--- config.mk ---
export PLATFORM = asap7
export DESIGN_NAME = uart_tx_param
export DESIGN_NICKNAME = d
export VERILOG_FILES = /design/src/rtl/uart_tx_param.sv
export SDC_FILE = /design/constraint.sdc
export NUM_CORES = 1
export LEC_CHECK = 0
export BUFFER_PORTS_ARGS = -buffer_cell BUFx2_ASAP7_75t_R
export CORE_MARGIN = 1.5
export CORE_UTILIZATION = 40
export CORNER = BC
export CTS_CLUSTER_SIZE = 20
export DETAILED_ROUTE_END_ITERATION = 12
export PLACE_DENSITY = 0.68
export SYNTH_ARGS = -nofsm -noshare
export SYNTH_HDL_FRONTEND = slang
export SYNTH_SLANG_ARGS = --single-unit
--- constraint.sdc ---
# times in ps, capacitances in fF
create_clock -name clk -period 240 [get_ports clk]
set_input_delay 36 -clock clk [delete_from_list [all_inputs] [get_ports clk]]
set_output_delay 36 -clock clk [all_outputs]
set_load 0.5 [all_outputs]
--- src/rtl/uart_tx_param.sv ---
// Parameterised UART transmitter with a valid/ready payload input.
// Define UART_TX_CRC4_EN to append a CRC-4 (x^4+x+1) after data/parity.
module uart_tx_param #(
    parameter int CLKS_PER_BIT = 1042,
    parameter int DATA_BITS    = 8,
    parameter int PARITY_MODE  = 0,
    parameter int STOP_BITS    = 1
) (
    input  logic                 clk,
    input  logic                 rst,
    input  logic [DATA_BITS-1:0] s_data,
    input  logic                 s_valid,
    output logic                 s_ready,
    output logic                 tx,
    output logic                 tx_busy,
    output logic                 tx_done
);
    localparam int CW = $clog2(CLKS_PER_BIT);

    typedef enum logic [2:0] {
        IDLE   = 3'd0,
        START  = 3'd1,
        DATA   = 3'd2,
        PARITY = 3'd3,
`ifdef UART_TX_CRC4_EN
        CRC    = 3'd4,
`endif
        STOP   = 3'd5
    } state_t;

    state_t               state;
    logic [CW-1:0]        cnt;
    logic [3:0]           idx;
    logic [DATA_BITS-1:0] sh;
    logic                 par;
    logic                 bit_end;
    logic                 last_data;
    logic                 last_stop;
`ifdef UART_TX_CRC4_EN
    logic [3:0]           crc;
    logic [3:0]           crc_nx;
    logic                 fb;
`endif

    assign s_ready   = (state == IDLE) && !rst;
    assign bit_end   = (cnt == CW'(CLKS_PER_BIT - 1));
    assign last_data = (idx == 4'(DATA_BITS - 1));
    assign last_stop = (idx == 4'(STOP_BITS - 1));

`ifdef UART_TX_CRC4_EN
    // sh[0] is the data bit currently on the line
    assign fb     = crc[3] ^ sh[0];
    assign crc_nx = {crc[2:0], 1'b0} ^ (fb ? 4'b0011 : 4'b0000);
`endif

    always_ff @(posedge clk) begin
        if (rst) begin
            state   <= IDLE;
            cnt     <= '0;
            idx     <= '0;
            sh      <= '0;
            par     <= 1'b0;
            tx      <= 1'b1;
            tx_busy <= 1'b0;
            tx_done <= 1'b0;
`ifdef UART_TX_CRC4_EN
            crc     <= '0;
`endif
        end else begin
            tx_done <= 1'b0;
            cnt     <= bit_end ? '0 : cnt + 1'b1;
            case (state)
                IDLE: begin
                    cnt     <= '0;
                    idx     <= '0;
                    tx      <= 1'b1;
                    tx_busy <= 1'b0;
                    if (s_valid && s_ready) begin
                        sh      <= s_data;
                        par     <= (^s_data) ^ (PARITY_MODE == 2);
`ifdef UART_TX_CRC4_EN
                        crc     <= '0;
`endif
                        state   <= START;
                        tx      <= 1'b0;
                        tx_busy <= 1'b1;
                    end
                end
                START: begin
                    if (bit_end) begin
                        state <= DATA;
                        tx    <= sh[0];
                    end
                end
                DATA: begin
                    if (bit_end) begin
                        sh <= sh >> 1;
`ifdef UART_TX_CRC4_EN
                        crc <= crc_nx;
`endif
                        if (last_data) begin
                            idx <= '0;
                            if (PARITY_MODE != 0) begin
                                state <= PARITY;
                                tx    <= par;
                            end else begin
`ifdef UART_TX_CRC4_EN
                                state <= CRC;
                                tx    <= crc_nx[3];
`else
                                state <= STOP;
                                tx    <= 1'b1;
`endif
                            end
                        end else begin
                            idx <= idx + 1'b1;
                            tx  <= sh[1];
                        end
                    end
                end
                PARITY: begin
                    if (bit_end) begin
`ifdef UART_TX_CRC4_EN
                        state <= CRC;
                        tx    <= crc[3];
`else
                        state <= STOP;
                        tx    <= 1'b1;
`endif
                    end
                end
`ifdef UART_TX_CRC4_EN
                CRC: begin
                    if (bit_end) begin
                        crc <= {crc[2:0], 1'b0};
                        if (idx == 4'd3) begin
                            idx   <= '0;
                            state <= STOP;
                            tx    <= 1'b1;
                        end else begin
                            idx <= idx + 1'b1;
                            tx  <= crc[2];
                        end
                    end
                end
`endif
                STOP: begin
                    if (bit_end) begin
                        if (last_stop) begin
                            idx     <= '0;
                            state   <= IDLE;
                            tx_busy <= 1'b0;
                            tx_done <= 1'b1;
                        end else begin
                            idx <= idx + 1'b1;
                        end
                    end
                end
                default: begin
                    state   <= IDLE;
                    cnt     <= '0;
                    idx     <= '0;
                    tx      <= 1'b1;
                    tx_busy <= 1'b0;
                end
            endcase
        end
    end

endmodule

==> results of run 1 <==
sequential cells by signal, indices dropped and copies added, names as in the netlist:
name	flops
cnt	11
idx	4
sh	8
state	3
tx	1
tx_busy	1
tx_done	1
worst min-delay path, cell delays in order:
cell	delay, ps
BUFx2	11
NAND3x1	11
AOI21x1	7
synth_stat cells:
cell type	n	area [µm²]
OR3x2	2	0.2041
AND3x2	1	0.1021
AO21x1	19	1.662
BUFx2	6	0.4374
AND5x1	2	0.2333
OR3x1	5	0.4374
AOI21x1	4	0.4666
NOR2x1	5	0.4374
INVx2	1	0.05832
AOI221x1	2	0.4082
BUFx6f	1	0.1458
AO21x2	1	0.1021
INVx1	19	0.8311
OR2x2	6	0.5249
OR4x1	2	0.2041
BUFx4f	1	0.1166
NAND2x1	16	1.400
OAI22x1	1	0.1458
AOI211x1	6	1.050
XOR2x2	2	0.3208
OAI21x1	5	0.5832
AO32x1	1	0.1166
NOR3x1	2	0.3208
NAND3x1	3	0.4811
OA21x2	5	0.5103
AND2x2	7	0.6124
DFFHQNx1	29	8.456
AND3x1	11	0.9623
AO221x1	2	0.2916
AND2x4	1	0.1458
OA211x2	6	0.6998
OR5x1	3	0.3499
AO31x2	2	0.4666
AND4x1	10	1.021
BUFx3	3	0.2624
NAND2x2	1	0.1458
cell families (layout without fill, tap and decap cells):
group	Yosys count	in the layout	synth area share, %
xor gates and xnor gates	2	2	1.298
and+or+nand+nor	77	77	30.68
DFF	29	29	34.22
buffers and inverters	31	47	7.493
AOI/OAI and AO/OA	54	54	26.31
how the worst min path moves through the flow:
stage                     slack, ps          startpoint                 end  cells past startpoint
final                            16           s_data[7]  sh[7]$_SDFFE_PP0P_                      3
after global routing             15           s_data[7]  sh[7]$_SDFFE_PP0P_                      3
after CTS                        15           s_data[7]  sh[7]$_SDFFE_PP0P_                      3
after detailed placement         40  sh[6]$_SDFFE_PP0P_  sh[6]$_SDFFE_PP0P_                      1
after global placement           40  sh[6]$_SDFFE_PP0P_  sh[6]$_SDFFE_PP0P_                      1
after floorplan                  39  sh[6]$_SDFFE_PP0P_  sh[6]$_SDFFE_PP0P_                      1
per-stage QoR:
| stage | setup WS [ps] | power [W] |
|---|---|---|
| global route | 24.33 | 0.0004397 |
| global placement | 32.13 | 0.0003280 |
| floorplan | 38.89 | 0.0003176 |
| CTS | 32.02 | 0.0004282 |
| finish | 31.60 | 0.0004265 |
| detailed placement | 30.95 | 0.0003275 |
power groups by stage:
stage / registers, W / logic [W] / clock network, W
after floorplan: 0.000218 / 0.0000998 / 0
after global placement: 0.000223 / 0.000105 / 0
after detailed placement: 0.000223 / 0.000104 / 0
after CTS: 0.000216 / 0.000104 / 0.000107
after global routing: 0.000217 / 0.000110 / 0.000113
final: 0.000216 / 0.000104 / 0.000106
layout make-up:
type / instances / area share [%]
Multi-Input combinational cell: 133 / 52.41
Timing Repair Buffer: 20 / 5.623
Sequential cell: 29 / 30.77
Clock buffer: 7 / 2.016
Tap cell: 56 / 5.942
Inverter: 20 / 3.236
routing by layer:
metal / global-route usage [%] / vias up / part of all wire [%]
M1: - / 720 / -
M2: 10.33 / 960 / 41
M3: 8.850 / 73 / 49
M4: 1.463 / 19 / 5.9
M5: 1.545 / 0 / 3.8
M6: 0 / 0 / 0
M7: 0 / - / 0
==> qor.yml, run 1 <==
floorplan:
  die_x_um: 10.86
  dieArea_um2: 117.9
  rows: 28
  core_area_um2: 59.19
  die_h_um: 10.86
  start_util_pct: 41.75
  pin_count: 15
synth:
  ys_ff_latch: 29
  ys_types: 36
  syn_avg_cell_area_um2: 0.1280
  synth_fp_nets: 204
  syn_area_um2: 24.71
  ys_warn_count: 1
  yosysSeqAreaShare_pct: 34.22
  synthCells: 193
power:
  power_density_nw_per_um2: 15520
  p_sw_share_pct: 30.52
  internal-power_w: 0.0002963
  peakVddDrop_uv: 2891
  p_leak_nw: 15.98
  switchingPower_w: 0.0001302
  pwr-share-comb_pct: 24.4
  p_seq_share_pct: 50.7
  clkPwrFrac_pct: 24.9
drt:
  ant_nets: 0
  vias: 1772
  routed-wl-m3_um: 206
  wl_m4_um: 25
  wl_um: 424
  viasPerCell: 6.687
  drt_first_pass_iters: 2
  drc: 0
  wl_per_cell_um: 1.600
  drtIter0Drc: 31
  drt-m2-wl_um: 175
cts:
  cts_tree: "built"
  clk_pin_slew_ps: 20
  hold_buffers: 0
  clk_latency_ps: 36
  ctsResizeCount: 0
  cts_setup_buffers: 0
  cts.sinks: 29
  cts-root-buf: "BUFx2"
  cts_buffers: 5
  h-tree-depth: 2
  clock_path_buffers: 2
critical_path:
  ff2ff_path_depth: 6
  crit_end: "idx[3]$_SDFFE_PP0P_"
  critical_path.slowest_cell: "DFFHQNx1"
  crit_required_ps: 264
  critPathBufInv: 1
  cp-start-kind: "register"
  end_kind: "register"
  cp_slowest_stage_delay_ps: 53
  r2r_end: "idx[3]$_SDFFE_PP0P_"
  path_depth: 6
  r2r_slack_ps: 32
  crit_path_start: "cnt[9]$_SDFF_PP0_"
  crit_family: "simple AND/OR/NAND/NOR gates"
  path_cells: "AND4x1 -> AND5x1 -> AO21x1 -> BUFx3 -> NAND2x1 -> OAI22x1"
  crit_path_max_fanout: 6
  r2r-start: "cnt[9]$_SDFF_PP0_"
  critPathKind: "reg -> reg"
  arrival_ps: 232
sta:
  rsz0062_at_grt: "no"
  min_period_over_period_pct: 86.83
  whs_ps: 15.71
  final_max_slew_viol_count: 0
  setup_viol: 0
  fin_crit_ps: 208.4
  fin_skew_ps: 2.406
  max_freq_ghz: 4.799
  maxSlewHeadroom_pct: 69.69
  setup_tns_ps: 0
  final_hold_viol_count: 0
  worst_slew_pin_slew_ps: 96.98
finish:
  final_cells: 265
  fin_util_pct: 46.43
  nets: 220
  multi_input_area_um2: 14.41
  num-fill-cells: 328
  final_common_cell: "DFFHQNx1"
  final_cell_mix: "DFFHQNx1 (29), BUFx2 (20), INVx1 (19), AO21x1 (19), NAND2x1 (16)"
  num_antenna_cells: 0
  drive_gt1_share_pct: 29.67
  seqCellArea_um2: 8.456
  syn_to_final_growth_pct: 11.21
  design_area_um2: 27.48
global_route:
  grt_overflow: 0
  grt_pass1_vias: 1641
  grt_pass1_wl_um: 732
  grt.total_usage_pct: 4.572
  grt_max_degree: 15
placement:
  placement.io_buffers: 14
  postPlaceCellArea_um2: 26.93
  dp.cells: 258
  hpwl_um: 317.2
  globalplace.congestion: 0.5024
hold_path:
  hp-class: "in -> reg"
run_status:
  status: "finished clean"
flow_run:
  cap_violations: 0
Note: power is estimated with default switching activity, not from simulation.
==> run 2, diff against run 1 <==
--- a/config.mk
+++ b/config.mk
@@ -7,11 +7,11 @@
 export LEC_CHECK = 0
 export BUFFER_PORTS_ARGS = -buffer_cell BUFx2_ASAP7_75t_R
 export CORE_MARGIN = 1.5
-export CORE_UTILIZATION = 40
+export CORE_UTILIZATION = 55
 export CORNER = BC
 export CTS_CLUSTER_SIZE = 20
 export DETAILED_ROUTE_END_ITERATION = 12
-export PLACE_DENSITY = 0.68
+export PLACE_DENSITY = 0.85
 export SYNTH_ARGS = -nofsm -noshare
 export SYNTH_HDL_FRONTEND = slang
 export SYNTH_SLANG_ARGS = --single-unit
==> run 2 against run 1 <==
Critical path type unchanged. Largest power group unchanged. Die area is 20% lower. Critical path depth is 1 lower. Critical endpoint is now state[0]$_SDFFE_PP0P_. Global-route usage is 0.99 points higher. Clock skew is 0.54 ps higher. Worst hold slack better by 0.85 ps. Worst setup slack better by 1.5 ps. Sequential cell count stayed put. Final area is 1.2% lower. Cell count is 3.4% lower. Via count hardly changed. Core utilization is 17 points higher.
==> qor.yml, run 2 (synthesis results as in run 1) <==
run_status:
  status: "finished clean"
sta:
  final_max_slew_viol_count: 0
  final_hold_viol_count: 0
  fin_skew_ps: 2.948
  rsz0062_at_grt: "no"
  worst_slew_pin_slew_ps: 91.58
  setup_tns_ps: 0
  setup_viol: 0
  max_freq_ghz: 4.834
  min_period_over_period_pct: 86.19
  fin_crit_ps: 206.9
  whs_ps: 16.55
  maxSlewHeadroom_pct: 71.38
drt:
  drt_first_pass_iters: 3
  drtIter0Drc: 46
  vias: 1771
  viasPerCell: 6.918
  ant_nets: 0
  wl_um: 419
  wl_per_cell_um: 1.637
  drc: 0
floorplan:
  start_util_pct: 57.42
  core_area_um2: 43.04
  die_x_um: 9.703
  dieArea_um2: 94.15
  pin_count: 15
  rows: 24
  die_h_um: 9.703
hold_path:
  hp-class: "in -> reg"
  min_from: "s_data[7]"
  whs_path_depth: 3
  holdPathEnd: "sh[7]$_SDFFE_PP0P_"
cts:
  clk_latency_ps: 37
  cts.sinks: 29
  cts_tree: "built"
  clk_pin_slew_ps: 20
  ctsResizeCount: 0
  cts-root-buf: "BUFx2"
  cts_setup_buffers: 0
  cts_buffers: 5
  h-tree-depth: 2
  clock_path_buffers: 2
  hold_buffers: 0
finish:
  drive_gt1_share_pct: 29.33
  syn_to_final_growth_pct: 9.912
  final_cells: 256
  top_register: "cnt"
  seqCellArea_um2: 8.456
  final_cell_mix: "DFFHQNx1 (29), BUFx2 (20), INVx1 (19), AO21x1 (19), NAND2x1 (16)"
  num-fill-cells: 214
  design_area_um2: 27.16
  largest_reg_flops: 11
  multi_input_area_um2: 14.41
  reg_top3: "cnt (11), sh (8), idx (4)"
  num_antenna_cells: 0
  nets: 219
  final_common_cell: "DFFHQNx1"
critical_path:
  crit_path_max_fanout: 9
  end_kind: "register"
  cp_slowest_stage_delay_ps: 51
  arrival_ps: 237
  r2r_slack_ps: 33
  critPathKind: "reg -> reg"
  critical_path.slowest_cell: "DFFHQNx1"
  cp-start-kind: "register"
  path_cells: "AND4x1 -> AND5x1 -> AO21x1 -> AND5x1 -> AO21x2"
  ff2ff_path_depth: 5
  r2r-start: "cnt[3]$_SDFF_PP0_"
  r2r_end: "state[0]$_SDFFE_PP0P_"
  crit_required_ps: 270
  critPathMostFrequentCell: "AND5x1"
power:
  power_density_nw_per_um2: 15630
  pwr-share-comb_pct: 24.5
  p_sw_share_pct: 30.19
  power_w: 0.0004245
  clkPwrFrac_pct: 24.5
  p_seq_share_pct: 51.0
  internal-power_w: 0.0002963
  switchingPower_w: 0.0001282
  p_leak_nw: 15.82
  peakVddDrop_uv: 2422
global_route:
  grt_max_degree: 15
  grt_overflow: 0
  grt_pass1_wl_um: 701
  grt_pass1_vias: 1575
  grt.total_usage_pct: 5.567
placement:
  placement.io_buffers: 14
  hpwl_um: 309.8
  globalplace.congestion: 0.5053
  dp.cells: 249
  postPlaceCellArea_um2: 26.61
flow_run:
  cap_violations: 0
run 2: cell types whose count changed in the layout (fill, tap and decap cells not counted):
| cell | before | now |
|---|---|---|
| BUFx3 | 6 | 5 |
run 2: area by class of cell:
| class | count | area share [%] |
|---|---|---|
| clock buffers | 7 | 2.040 |
| well taps | 48 | 5.153 |
| flip-flops and latches | 29 | 31.13 |
| multi-input cells | 133 | 53.03 |
| repair buffers | 19 | 5.368 |
| inverters | 20 | 3.274 |
run 2: metal layers:
metal	track usage (%)	wire, µm	vias up
M1	-	-	718
M6	0	0	0
M7	0	0	-
M2	12.79	172	945
M3	10.29	199	94
M4	2.263	38	14
M5	1.779	9	0
run 2: power by group through the flow:
| stage | logic (W) | clock network (W) | registers [W] |
|---|---|---|---|
| 3_5_place_dp | 0.000103 | 0 | 0.000223 |
| 6_report | 0.000104 | 0.000104 | 0.000216 |
| 4_1_cts | 0.000104 | 0.000106 | 0.000216 |
| 3_3_place_gp | 0.000103 | 0 | 0.000223 |
| 5_1_grt | 0.000109 | 0.000111 | 0.000217 |
| 2_1_floorplan | 0.0000998 | 0 | 0.000218 |
run 2: critical path, delay by kind of cell, from the launching register on:
family	cells	cell delay (ps)
AO/OA/AOI/OAI	2	53
flip-flops	1	51
AND/OR/NAND/NOR	3	95
run 2: worst max-delay path by stage:
stage	from	to	slack, ps
CTS	cnt[3]$_SDFF_PP0_	state[0]$_SDFFE_PP0P_	35
floorplan	cnt[1]$_SDFF_PP0_	cnt[9]$_SDFF_PP0_	39
detailed placement	cnt[0]$_SDFF_PP0_	cnt[9]$_SDFF_PP0_	31
global placement	cnt[0]$_SDFF_PP0_	cnt[9]$_SDFF_PP0_	32
global route	cnt[2]$_SDFF_PP0_	cnt[10]$_SDFF_PP0_	27
finish	cnt[3]$_SDFF_PP0_	state[0]$_SDFFE_PP0P_	33
run 2: stage by stage:
stage | utilization, % | setup slack [ps]
2_1_floorplan | - | 38.89
3_3_place_gp | 61.82 | 32.35
3_5_place_dp | 61.82 | 30.95
4_1_cts | 63.11 | 34.72
5_1_grt | 63.11 | 27.23
6_report | 63.11 | 33.14
==> run 3, diff against run 2 <==
--- a/config.mk
+++ b/config.mk
@@ -12,6 +12,7 @@
 export CTS_CLUSTER_SIZE = 20
 export DETAILED_ROUTE_END_ITERATION = 12
 export PLACE_DENSITY = 0.85
+export RECOVER_POWER = 50
 export SYNTH_ARGS = -nofsm -noshare
 export SYNTH_HDL_FRONTEND = slang
 export SYNTH_SLANG_ARGS = --single-unit
==> run 3 against run 2 <==
Register-to-register slack got worse by 6 ps. Via count is the same. Worst hold slack is the same. Critical path depth did not move. Core utilization down 0.068 points. Clock skew unchanged. First-iteration DRC count unchanged. Non-clock buffer count unchanged. Global-route usage is the same. Final area fell by 0.11%. Largest cell class unchanged.
==> qor.yml, run 3 (synthesis results as in run 1) <==
run_status:
  status: "finished clean"
critical_path:
  arrival_ps: 238
  critPathKind: "reg -> reg"
  crit_path_max_fanout: 14
  critical_path.slowest_cell: "DFFHQNx1"
  critPathBufInv: 1
  cp-start-kind: "register"
  crit_required_ps: 264
  path_cells: "INVx1 -> OR3x1 -> OR2x2 -> AND4x1 -> AOI211x1"
  crit_family: "simple AND/OR/NAND/NOR gates"
  end_kind: "register"
  cp_slowest_stage_delay_ps: 59
placement:
  globalplace.congestion: 0.5053
  placement.io_buffers: 14
  hpwl_um: 309.8
power:
  power_w: 0.0004240
  power_density_nw_per_um2: 15630
  peakVddDrop_uv: 2421
  p_leak_nw: 15.76
drt:
  vias: 1771
  ant_nets: 0
  drtIter0Drc: 46
  drt_first_pass_iters: 3
  viasPerCell: 6.918
  wl_per_cell_um: 1.637
  drc: 0
  wl_um: 419
finish:
  final_cell_mix: "DFFHQNx1 (29), BUFx2 (21), INVx1 (20)"
  num-fill-cells: 215
  nets: 219
  final_common_cell: "DFFHQNx1"
  drive_gt1_share_pct: 28.85
  top_register: "cnt"
  reg_top3: "cnt (11), sh (8), idx (4)"
  fin_util_pct: 63.04
  largest_reg_flops: 11
  syn_to_final_growth_pct: 9.794
  num_antenna_cells: 0
sta:
  max_freq_ghz: 4.688
  fin_crit_ps: 213.3
  rsz0062_at_grt: "no"
  fin_skew_ps: 2.948
  setup_tns_ps: 0
  min_period_over_period_pct: 88.89
  setup_viol: 0
  final_max_slew_viol_count: 0
  final_hold_viol_count: 0
  worst_slew_pin_slew_ps: 91.89
  maxSlewHeadroom_pct: 71.28
global_route:
  grt_pass1_wl_um: 701
  grtUsagem3_pct: 10.29
  grt-busiest-layer: "M2"
  use_m4_pct: 2.263
  grt_max_degree: 15
  grt.m2_usage_pct: 12.79
  grt.total_usage_pct: 5.567
  grt_pass1_vias: 1575
  grt_overflow: 0
cts:
  h-tree-depth: 2
  ctsResizeCount: 0
  clk_pin_slew_ps: 20
  cts.sinks: 29
  hold_buffers: 0
  cts_tree: "built"
  cts_buffers: 5
  cts_setup_buffers: 0
  clock_path_buffers: 2
  cts-root-buf: "BUFx2"
  clk_latency_ps: 37
floorplan:
  rows: 24
  dieArea_um2: 94.15
  pin_count: 15
  die_h_um: 9.703
  die_x_um: 9.703
  core_area_um2: 43.04
  start_util_pct: 57.42
flow_run:
  cap_violations: 0
hold_path:
  hp-class: "in -> reg"
[run 3: cell types whose count changed in the layout (fill, tap and decap cells not counted)]
cell   before  now
BUFx2      20   21
INVx2       1    0
BUFx3       5    4
INVx1      19   20
[run 3: where the power goes]
part	total [W]	switching (W)	internal (W)	leakage [nW]
clock network	0.000104	0.0000607	0.0000433	0.348
registers	0.000216	0.0000114	0.000205	4.72
logic	0.000104	0.0000557	0.0000483	10.7
[run 3: worst min-delay path: stages]
cell and delay, ps:
BUFx2 12, NAND3x1 11, AOI21x1 7
[run 3: path summary, 6_finish.rpt]
kind	to	depth (start not counted)	start	slack, ps
setup / recovery	sh[6]$_SDFFE_PP0P_	5	state[0]$_SDFFE_PP0P_	27
hold / removal	sh[7]$_SDFFE_PP0P_	3	s_data[7]	17
setup reg to reg	sh[6]$_SDFFE_PP0P_	5	state[0]$_SDFFE_PP0P_	27
hold reg to reg	sh[6]$_SDFFE_PP0P_	1	sh[6]$_SDFFE_PP0P_	40
[run 3: routing by layer]
metal / routed length [µm] / up-vias
M7: 0 / -
M6: 0 / 0
M5: 9 / 0
M4: 38 / 14
M3: 199 / 94
M2: 172 / 945
M1: - / 718
[run 3: through the flow]
stage                     hold slack, ps  std cells  setup WS (ps)  cell area, µm²
final                              16.55        256          26.67           27.13
after global routing               15.05        256          18.79           27.13
after CTS                          15.34        256          34.72           27.16
after detailed placement           40.02        249          30.95           26.61
after global placement             39.97        249          32.35           26.61
after floorplan                    38.63        193          38.89           24.71
[run 3: cell type report]
cell class              instances  area (µm²)  area share (%)
well taps                      48       1.400           5.159
inverters                      20      0.8748           3.224
repair buffers                 19       1.443           5.320
flip-flops and latches         29       8.456           31.17
clock buffers                   7      0.5540           2.042
multi-input cells             133       14.41           53.09
